**config.mk**
```make
export PLATFORM = ihp-sg13g2
export DESIGN_NAME = unified_memory_arbiter
export DESIGN_NICKNAME = d
export VERILOG_FILES = /design/src/rtl/memory_arbiter_pkg.sv /design/src/rtl/arbiter_grant_select.sv /design/src/rtl/unified_memory_arbiter.sv
export SDC_FILE = /design/constraint.sdc
export NUM_CORES = 1
export LEC_CHECK = 0
export BUFFER_PORTS_ARGS = -buffer_cell sg13g2_buf_2
export CORE_MARGIN = 20
export CORE_UTILIZATION = 54
export CTS_BUF_LIST = sg13g2_buf_8
export DETAILED_ROUTE_END_ITERATION = 10
export PLACE_DENSITY = 0.9
export SYNTH_ARGS = -nofsm -noshare
export SYNTH_HDL_FRONTEND = slang
export SYNTH_SLANG_ARGS = --single-unit
export TNS_END_PERCENT = 30
```
**constraint.sdc**
```tcl
create_clock -name clock -period 1.3 [get_ports clock]
set_input_delay 0.26 -clock clock [delete_from_list [all_inputs] [get_ports clock]]
set_output_delay 0.26 -clock clock [all_outputs]
set_load 0.05 [all_outputs]
```
**src/rtl/memory_arbiter_pkg.sv**
```systemverilog
// ----------------------------------------------------------------------------
// memory_arbiter_pkg
//
// Purpose : Shared definitions for the unified memory arbiter. This holds the
//           arbiter FSM state encoding and the requester (owner) encoding that
//           both the top level and the grant selector use.
//
// Contents: state_t - IDLE / ISSUE / WAIT transaction phases
//           owner_t - OWNER_I (instruction fetch) = 0, OWNER_D (data) = 1
// ----------------------------------------------------------------------------
package memory_arbiter_pkg;

    // Phases of the single outstanding memory transaction
    typedef enum logic [1:0] {
        ST_IDLE  = 2'd0,
        ST_ISSUE = 2'd1,
        ST_WAIT  = 2'd2
    } state_t;

    // Which requester owns the current transaction (and who won the last tie)
    typedef enum logic {
        OWNER_I = 1'b0,
        OWNER_D = 1'b1
    } owner_t;

endpackage : memory_arbiter_pkg

```
**src/rtl/arbiter_grant_select.sv**
```systemverilog
// ----------------------------------------------------------------------------
// arbiter_grant_select
//
// Purpose : Decides which requester is granted when the arbiter is idle.
//           A single valid requester always wins. On a tie the result depends
//           on the build:
//             ARBITER_ROUND_ROBIN_EN defined   -> grant the port that did not
//                                                 win last time (last_grant_i)
//             ARBITER_ROUND_ROBIN_EN undefined -> the data port always wins and
//                                                 last_grant_i is not looked at
//
// Ports   : i_valid_i    - instruction requester valid
//           d_valid_i    - data requester valid
//           last_grant_i - owner granted on the previous acceptance
//           grant_o      - selected owner (meaningful only if a valid is high)
// ----------------------------------------------------------------------------
module arbiter_grant_select
    import memory_arbiter_pkg::*;
(
    input  logic   i_valid_i,
    input  logic   d_valid_i,
    input  owner_t last_grant_i,
    output owner_t grant_o
);

`ifndef ARBITER_ROUND_ROBIN_EN
    // Fixed-priority builds carry the port only to keep one interface
    owner_t unusedLastGrant;
    assign unusedLastGrant = last_grant_i;
`endif

    // Pick the winner: lone requester first, then the tie-break policy
    always_comb begin
        grant_o = OWNER_I;
        if (i_valid_i && d_valid_i) begin
`ifdef ARBITER_ROUND_ROBIN_EN
            grant_o = (last_grant_i == OWNER_I) ? OWNER_D : OWNER_I;
`else
            grant_o = OWNER_D;
`endif
        end else if (d_valid_i) begin
            grant_o = OWNER_D;
        end else begin
            grant_o = OWNER_I;
        end
    end

endmodule : arbiter_grant_select

```
**src/rtl/unified_memory_arbiter.sv**
```systemverilog
// ----------------------------------------------------------------------------
// unified_memory_arbiter
//
// Purpose : Shares one memory port between an instruction-fetch requester and
//           a data (load/store) requester. Exactly one transaction is in
//           flight at a time: IDLE accepts a request, ISSUE presents it to
//           memory until mem_req_ready, WAIT collects the read data. Stores
//           finish at the ISSUE handshake with no response pulse.
//
// Build   : ARBITER_ROUND_ROBIN_EN selects round-robin tie-breaking; without it
//           the data port wins every tie.
//
// Params  : CORE         - core index, informational only
//           ADDRESS_BITS - address width of all request ports
//           DATA_WIDTH   - data width of all data ports
//
// Ports   : clock, reset (synchronous, active high)
//           i_req_valid/i_req_ready/i_req_address          - fetch request
//           d_req_valid/d_req_ready/d_req_write/
//           d_req_address/d_req_data                       - data request
//           i_resp_valid/d_resp_valid/resp_data            - read responses
//           mem_req_valid/mem_req_ready/mem_req_write/
//           mem_req_address/mem_req_data                   - memory request
//           mem_resp_valid/mem_resp_data                   - memory response
// ----------------------------------------------------------------------------
module unified_memory_arbiter
    import memory_arbiter_pkg::*;
#(
    parameter int CORE         = 0,
    parameter int ADDRESS_BITS = 20,
    parameter int DATA_WIDTH   = 32
) (
    input  logic                    clock,
    input  logic                    reset,

    input  logic                    i_req_valid,
    output logic                    i_req_ready,
    input  logic [ADDRESS_BITS-1:0] i_req_address,

    input  logic                    d_req_valid,
    output logic                    d_req_ready,
    input  logic                    d_req_write,
    input  logic [ADDRESS_BITS-1:0] d_req_address,
    input  logic [DATA_WIDTH-1:0]   d_req_data,

    output logic                    i_resp_valid,
    output logic                    d_resp_valid,
    output logic [DATA_WIDTH-1:0]   resp_data,

    output logic                    mem_req_valid,
    input  logic                    mem_req_ready,
    output logic                    mem_req_write,
    output logic [ADDRESS_BITS-1:0] mem_req_address,
    output logic [DATA_WIDTH-1:0]   mem_req_data,
    input  logic                    mem_resp_valid,
    input  logic [DATA_WIDTH-1:0]   mem_resp_data
);

    // The core index does not affect behaviour
    localparam int unusedCoreIndex = CORE;

    state_t                  state_q;
    owner_t                  owner_q;
    logic                    write_q;
    logic [ADDRESS_BITS-1:0] addr_q;
    logic [DATA_WIDTH-1:0]   data_q;
    logic                    memValid_q;
    logic [DATA_WIDTH-1:0]   respData_q;
    logic                    iResp_q;
    logic                    dResp_q;

    owner_t                  grant;
    owner_t                  lastGrant;
    logic                    acceptAny;

`ifdef ARBITER_ROUND_ROBIN_EN
    owner_t                  lastGrant_q;
    owner_t                  lastGrant_d;
`endif

    // Tie-break history only exists in round-robin builds; otherwise the
    // selector gets a constant it ignores
`ifdef ARBITER_ROUND_ROBIN_EN
    assign lastGrant = lastGrant_q;
`else
    assign lastGrant = OWNER_I;
`endif

    arbiter_grant_select u_grant_select (
        .i_valid_i    (i_req_valid),
        .d_valid_i    (d_req_valid),
        .last_grant_i (lastGrant),
        .grant_o      (grant)
    );

    // A request is taken only while idle and out of reset; ready goes only to
    // the granted requester and only when its valid is high
    assign acceptAny   = !reset && (state_q == ST_IDLE) && (i_req_valid || d_req_valid);
    assign i_req_ready = acceptAny && i_req_valid && (grant == OWNER_I);
    assign d_req_ready = acceptAny && d_req_valid && (grant == OWNER_D);

`ifdef ARBITER_ROUND_ROBIN_EN
    // Every acceptance records its winner for the next tie
    always_comb begin
        lastGrant_d = lastGrant_q;
        if (acceptAny) begin
            lastGrant_d = grant;
        end
    end

    always_ff @(posedge clock) begin
        if (reset) begin
            lastGrant_q <= OWNER_I;
        end else begin
            lastGrant_q <= lastGrant_d;
        end
    end
`endif

    // Transaction FSM. Latches the accepted request, holds it on the memory
    // port through ISSUE, and turns a WAIT-phase mem_resp_valid into a single
    // registered response pulse for the owner. Memory handshakes arriving in
    // any other phase fall through the case and are ignored.
    always_ff @(posedge clock) begin
        if (reset) begin
            state_q    <= ST_IDLE;
            owner_q    <= OWNER_I;
            write_q    <= 1'b0;
            addr_q     <= '0;
            data_q     <= '0;
            memValid_q <= 1'b0;
            respData_q <= '0;
            iResp_q    <= 1'b0;
            dResp_q    <= 1'b0;
        end else begin
            iResp_q <= 1'b0;
            dResp_q <= 1'b0;
            case (state_q)
                ST_IDLE: begin
                    if (acceptAny) begin
                        state_q    <= ST_ISSUE;
                        memValid_q <= 1'b1;
                        owner_q    <= grant;
                        if (grant == OWNER_D) begin
                            write_q <= d_req_write;
                            addr_q  <= d_req_address;
                            data_q  <= d_req_data;
                        end else begin
                            // Fetches are always reads
                            write_q <= 1'b0;
                            addr_q  <= i_req_address;
                            data_q  <= '0;
                        end
                    end
                end
                ST_ISSUE: begin
                    if (mem_req_ready) begin
                        memValid_q <= 1'b0;
                        state_q    <= write_q ? ST_IDLE : ST_WAIT;
                    end
                end
                ST_WAIT: begin
                    if (mem_resp_valid) begin
                        respData_q <= mem_resp_data;
                        iResp_q    <= (owner_q == OWNER_I);
                        dResp_q    <= (owner_q == OWNER_D);
                        state_q    <= ST_IDLE;
                    end
                end
                default: begin
                    state_q    <= ST_IDLE;
                    memValid_q <= 1'b0;
                end
            endcase
        end
    end

    // Memory request is held quiet while reset is asserted
    assign mem_req_valid   = memValid_q && !reset;
    assign mem_req_write   = write_q;
    assign mem_req_address = addr_q;
    assign mem_req_data    = data_q;

    assign i_resp_valid    = iResp_q;
    assign d_resp_valid    = dResp_q;
    assign resp_data       = respData_q;

endmodule : unified_memory_arbiter

```
==> impl_metrics.tcl, run 1 <==
set metrics [dict create \
    cts_tree "built" \
    detail_route.first_pass.iterations 4 \
    pins_over_their_fanout_limit 1 \
    port_buffers 200 \
    antenna_found_initial 0 \
    grt_max_degree 17 \
    cp-end-kind "output pin" \
    critical_path.cell_chain "nor3_2 -> and3_1 -> buf_2" \
    ctsRootBufferMaster "sg13g2_buf_8" \
    gp_congestion 0.6137 \
    sequentialPowerShare_pct 62.2 \
    synth-simple-area-share_pct 12.04 \
    clock_skew_ps 3.079 \
    synth-seq-cells 91 \
    detail_route.wirelength_um 18070 \
    fin_nets 827 \
    gate_count_post_synth 388 \
    clkLatencyLatePin_ps 230 \
    synthesis.yosys.warnings 1 \
    area_growth_pct 38.17 \
    drt_iter0_drc 150 \
    crit_arrival_ps 970 \
    start_util_pct 56.48 \
    post_synth_main_area_contributors "sg13g2_dfrbpq_1 (59%), sg13g2_mux2_1 (12%), sg13g2_o21ai_1 (6.7%)" \
    yosysTopAreaCell "sg13g2_dfrbpq_1" \
    clock_sinks 91 \
    fin_crit_sh_pct 94.39 \
    metal2_length_um 9645 \
    fillCellCount 531 \
    route.metal3.wl_um 8215 \
    post_synth.cell_area_avg_um2 19.49 \
    seq_area_frac_synth_pct 58.95 \
    timing_worst_setup_path_type "flip-flop to output pin" \
    p_comb_share_pct 12.5 \
    grt_pass1_wl_um 26090 \
    worst_slew_pin_slew_ps 216.8 \
    mostFrequentLayoutCell "sg13g2_buf_2" \
    grt_setup_unrepaired "false" \
    complex_gate_fraction_of_the_synthesized_area_pct 7.149 \
    type_of_origin_of_the_critical_path "flip-flop" \
    power.ir.vdd_worst_mv 7.944 \
    status "complete, but fails checks" \
    final-setup-viol-count 0 \
    fmax_ghz 0.8150 \
    clkSlewWorstSetupHoldPaths_ps 30 \
    timing.critical_path.fanout_max 7 \
    swShare_pct 19.14 \
    via_count_of_the_first_global_routing_pass 3813 \
    intPower_w 0.005239 \
    synth.cell_area_um2 7562 \
    globalRouteTotalUtil_pct 9.649 \
    final_slew_viol_count 0 \
    final_hold_viol_count 0 \
    num_antenna_cells 0 \
    share_clk_of_total_power_pct 25.3 \
    critical-path-slowest-cell "sg13g2_dfrbpq_2" \
    post-place-ws_ps -10.18 \
    num_vias 3456 \
    detail-route-antenna-nets 0 \
    most_frequent_cells_in_the_layout "sg13g2_buf_2 (205), sg13g2_tiehi (91), sg13g2_dfrbpq_1 (89)" \
    leftover_overflow_at_the_end_of_global_routing 0 \
    ys_types 23 \
    drive_gt1_share_pct 31.71 \
    p_sw_w 0.001240 \
    cap_violations 0 \
    layout.cell_area.non_filler_um2 10450 \
    final.setup.worst_slack_ps 72.94 \
    cts_inserted_buffers 17 \
    place_hpwl_um 15190 \
    taps 0 \
    post_layout_minimum_cycle_time_ps 1227 \
    core_area_um2 13390 \
    pwr_density_cell_nw_per_um2 620.1 \
    placementRows 30 \
    critical-path-max-stage-delay_ps 210 \
    synth_xor_area_share_pct 0 \
    die_width_um 158.3 \
    leakage_nw 263.2 \
    cts_hold_buffers 0 \
    cts_htree_levels 4 \
    route.detailed.vias_per_inst 4.807 \
    dominant_combinational_cell_family_by_area_after_synthesis "multiplexers" \
    placedInstanceArea_um2 9999 \
    ios 201 \
    worst-endpoint-required_ps 1040 \
    failed_checks "max-fanout violations" \
    maxSlewHeadroom_pct 91.36 \
    metal4_wirelength_um 212 \
    cts_buffer_depth 2 \
    chipHeight_um 158.3 \
    hp-class "input pin to flip-flop" \
    netlist.area_leader.share_pct 58.95 \
    synth.area.mux_share_pct 12.48 \
    dieArea_um2 25070 \
    detail_route.wl_per_cell_um 25.14 \
    detail_route.drc_violations 0 \
]
[cell usage after synthesis]
cell,n
sg13g2_mux2_1,52
sg13g2_nor3_2,1
sg13g2_nand3b_1,1
sg13g2_nor2b_1,34
sg13g2_tiehi,1
sg13g2_a21o_1,1
sg13g2_nand3_1,53
sg13g2_dfrbpq_1,91
sg13g2_buf_1,10
sg13g2_and3_1,1
sg13g2_nor3_1,3
sg13g2_o21ai_1,56
sg13g2_buf_8,9
sg13g2_nand2b_1,1
sg13g2_inv_1,57
sg13g2_a21oi_1,1
sg13g2_or3_1,1
sg13g2_or2_1,1
sg13g2_nand2_1,2
sg13g2_nor2_1,1
sg13g2_buf_4,3
sg13g2_a22oi_1,1
sg13g2_buf_2,7
[area by class of cell]
| class | instances | area (µm²) | area share (%) |
|---|---|---|---|
| clock inverter | 5 | 27.22 | 0.2605 |
| clock buffer | 17 | 401.0 | 3.837 |
| inverter | 57 | 310.3 | 2.969 |
| multi-input combinational | 210 | 2395 | 22.92 |
| sequential | 91 | 4462 | 42.70 |
| timing repair buffer | 248 | 2194 | 20.99 |
| tie | 91 | 660.4 | 6.321 |
[worst paths after layout]
path	from	to	slack (ps)	cells past startpoint
setup / recovery	state_q[0]	i_req_ready	70	3
hold reg to reg	owner_q	i_resp_valid	250	1
hold / removal	d_req_data[6]	mem_req_data[6]	200	3
setup reg to reg	state_q[0]	mem_req_data[20]	150	6
[per-layer routing]
| metal | GRT usage (%) | vias to the layer above | share of wire, % |
|---|---|---|---|
| Metal1 | - | 1922 | - |
| Metal2 | 23.40 | 1496 | 53 |
| Metal3 | 15.82 | 38 | 45 |
| Metal4 | 0.2220 | 0 | 1.2 |
| Metal5 | 0 | - | 0 |
[cells by family (layout without fill, tap and decap cells)]
logic type             Yosys count  in the layout
other                            1             91
and+or+nand+nor                 99             99
muxes                           52             52
AOI/OAI and AO/OA               59             59
buffers and inverters           86            327
DFF                             91             91
[per-stage QoR]
stage          hold WS [ps]  total power (W)  setup TNS [ps]  std cells  utilization (%)
4_1_cts               189.5         0.006503               0        720            77.98
3_5_place_dp          240.0         0.004861          -10.18        696            74.67
5_1_grt               189.9         0.006669               0        719            78.04
3_3_place_gp          238.8         0.004834               0        696            74.67
6_report              200.8         0.006479               0        719            78.04
2_1_floorplan         235.3         0.004579               0        478                -
[timing repair]
| item | CTS | global route |
|---|---|---|
| resized for setup | 0 | 6 |
| hold endpoints to repair | 0 | 0 |
| pin swaps | 1 | 1 |
| setup buffers | 2 | 0 |
| setup endpoints to repair | 1 | 14 |
[registers in the layout (all words and copies together), names as in the netlist]
signal           count
owner_q              1
mem_req_write        1
i_resp_valid         1
memValid_q           1
mem_req_data        32
resp_data           32
state_q              2
d_resp_valid         1
mem_req_address     20
[worst max-delay path, delay by kind of cell (launching register included)]
| kind | cells | cell delay (ps) |
|---|---|---|
| buffers and inverters | 1 | 150 |
| flip-flops | 1 | 210 |
| AND/OR/NAND/NOR | 2 | 380 |
[power groups by stage]
stage          logic (W)  clock network (W)  registers, W
6_report        0.000811            0.00164       0.00403
3_3_place_gp    0.000776                  0       0.00406
4_1_cts         0.000805            0.00167       0.00403
2_1_floorplan   0.000310                  0       0.00427
3_5_place_dp    0.000797                  0       0.00406
5_1_grt         0.000872            0.00176       0.00404
No activity file was read; power rests on OpenSTA's default activity.
==> inputs of run 2 (changes only) <==
--- a/config.mk
+++ b/config.mk
@@ -6,6 +6,7 @@
 export NUM_CORES = 1
 export LEC_CHECK = 0
 export BUFFER_PORTS_ARGS = -buffer_cell sg13g2_buf_2
+export CORE_ASPECT_RATIO = 1.1
 export CORE_MARGIN = 20
 export CORE_UTILIZATION = 54
 export CTS_BUF_LIST = sg13g2_buf_8
==> constraint.sdc (replaced) <==
create_clock -name clock -period 1.3 [get_ports clock]
set_input_delay 0.065 -clock clock [delete_from_list [all_inputs] [get_ports clock]]
set_output_delay 0.065 -clock clock [all_outputs]
set_load 0.05 [all_outputs]
==> run 2 against run 1 <==
Compared with the run above:
- highest routed layer unchanged
- clock skew hardly changed
- sequential power hardly changed
- largest cell class unchanged
- the flow still finishes with violations (max-fanout violations)
- non-clock buffer count is 5 higher
- die area hardly changed
- largest power group unchanged
- register-to-register slack better by 30 ps
==> impl_metrics.tcl, run 2 (synthesized netlist as in run 1, its figures left out) <==
set metrics [dict create \
    detail_route.wirelength_um 17670 \
    cts_buffer_depth 2 \
    pwr_density_cell_nw_per_um2 615.5 \
    timing_worst_setup_path_type "flip-flop to flip-flop" \
    cts_repair_resize_count 0 \
    clkSlewWorstSetupHoldPaths_ps 30 \
    antenna_found_initial 0 \
    final_slew_viol_count 0 \
    most_frequent_cells_in_the_layout "sg13g2_buf_2 (203), sg13g2_dfrbpq_1 (91), sg13g2_tiehi (91)" \
    route.detailed.vias_per_inst 4.883 \
    drive_gt1_share_pct 30.80 \
    clock_skew_ps 3.285 \
    ios 201 \
    route.metal3.wl_um 7904 \
    crit_arrival_ps 1210 \
    fin_nets 832 \
    area_growth_pct 39.30 \
    fmax_ghz 0.8900 \
    detail-route-antenna-nets 0 \
    grt_max_degree 17 \
    cts_hold_buffers 5 \
    clock_sinks 91 \
    maxSlewHeadroom_pct 91.05 \
    final-setup-viol-count 0 \
    core_area_um2 13590 \
    type_of_origin_of_the_critical_path "flip-flop" \
    power.ir.vdd_worst_mv 10.26 \
    hp-class "input pin to flip-flop" \
    clkLatencyLatePin_ps 220 \
    post-place-ws_ps 210.8 \
    placedInstanceArea_um2 10010 \
    gp_congestion 0.6053 \
    die_width_um 152.8 \
    grt_pass1_wl_um 26630 \
    worst-endpoint-required_ps 1390 \
    drt_iter0_drc 148 \
    metal2_length_um 9475 \
    via_count_of_the_first_global_routing_pass 3880 \
    timing.critical_path.fanout_max 8 \
    leftover_overflow_at_the_end_of_global_routing 0 \
    leakage_nw 265.6 \
    post-cts-setup-buffers 0 \
    num_antenna_cells 0 \
    placementRows 32 \
    cap_violations 0 \
    globalRouteTotalUtil_pct 9.583 \
    start_util_pct 55.66 \
    grt_setup_unrepaired "false" \
    final.setup.worst_slack_ps 176.4 \
    mostFrequentLayoutCell "sg13g2_buf_2" \
    dieArea_um2 25080 \
    ctsRootBufferMaster "sg13g2_buf_8" \
    port_buffers 200 \
    status "complete, but fails checks" \
    num_vias 3535 \
    cp-end-kind "flip-flop" \
    post_layout_minimum_cycle_time_ps 1124 \
    cts_tree "built" \
    detail_route.wl_per_cell_um 24.40 \
    tns_ps 0 \
    metal4_wirelength_um 287 \
    detail_route.drc_violations 0 \
    cts_inserted_buffers 17 \
    worst_slew_pin_slew_ps 224.4 \
    detail_route.first_pass.iterations 5 \
    fin_crit_sh_pct 86.43 \
    layout.cell_area.non_filler_um2 10530 \
    chipHeight_um 164.1 \
    cts_htree_levels 4 \
    pins_over_their_fanout_limit 1 \
    fillCellCount 567 \
    place_hpwl_um 14710 \
    taps 0 \
    failed_checks "max-fanout violations" \
    final_hold_viol_count 0 \
]
-- run 2: final timing paths --
check,from,end,slack [ps],depth (start not counted)
max,state_q[1],resp_data[5],180,5
min,d_req_data[27],mem_req_data[27],10,3
max reg2reg,state_q[1],resp_data[5],180,5
min reg2reg,owner_q,i_resp_valid,250,1
-- run 2: area by class of cell --
cell class              count  area, µm²  share of cell area [%]
multi-input cells         210       2395                   22.74
clock inverters             5      27.22                  0.2584
inverters                  57      310.3                   2.945
clock buffers              17      401.0                   3.806
flip-flops and latches     91       4458                   42.32
tie cells                  91      660.4                   6.269
repair buffers            253       2283                   21.67
-- run 2: metrics by stage --
step	util (%)	total power, W	std cells	hold slack (ps)
after floorplan	-	0.004579	478	168.0
after global placement	73.66	0.004834	696	235.2
after detailed placement	73.66	0.004859	696	237.0
after CTS	77.42	0.006517	723	0.4819
after global routing	77.54	0.006683	724	1.468
final	77.54	0.006484	724	11.80
-- run 2: power breakdown --
part           total, W  switching (W)  internal, W
sequential      0.00403      0.0000510      0.00398
combinational  0.000816       0.000511     0.000305
clock           0.00164       0.000678     0.000963
-- run 2: layer usage --
| layer | vias to the layer above | share of wire, % | global-route usage [%] |
|---|---|---|---|
| Metal4 | 0 | 1.6 | 0.05614 |
| Metal2 | 1538 | 54 | 24.05 |
| Metal1 | 1928 | - | - |
| Metal5 | - | 0 | 0 |
| Metal3 | 69 | 45 | 15.39 |
-- run 2: critical path, cell delays in order (launching register included) --
cell	delay, ps
sg13g2_dfrbpq_1	250
sg13g2_nand3b_1	150
sg13g2_buf_8	120
sg13g2_buf_1	180
sg13g2_mux2_1	180
sg13g2_nor2b_1	120
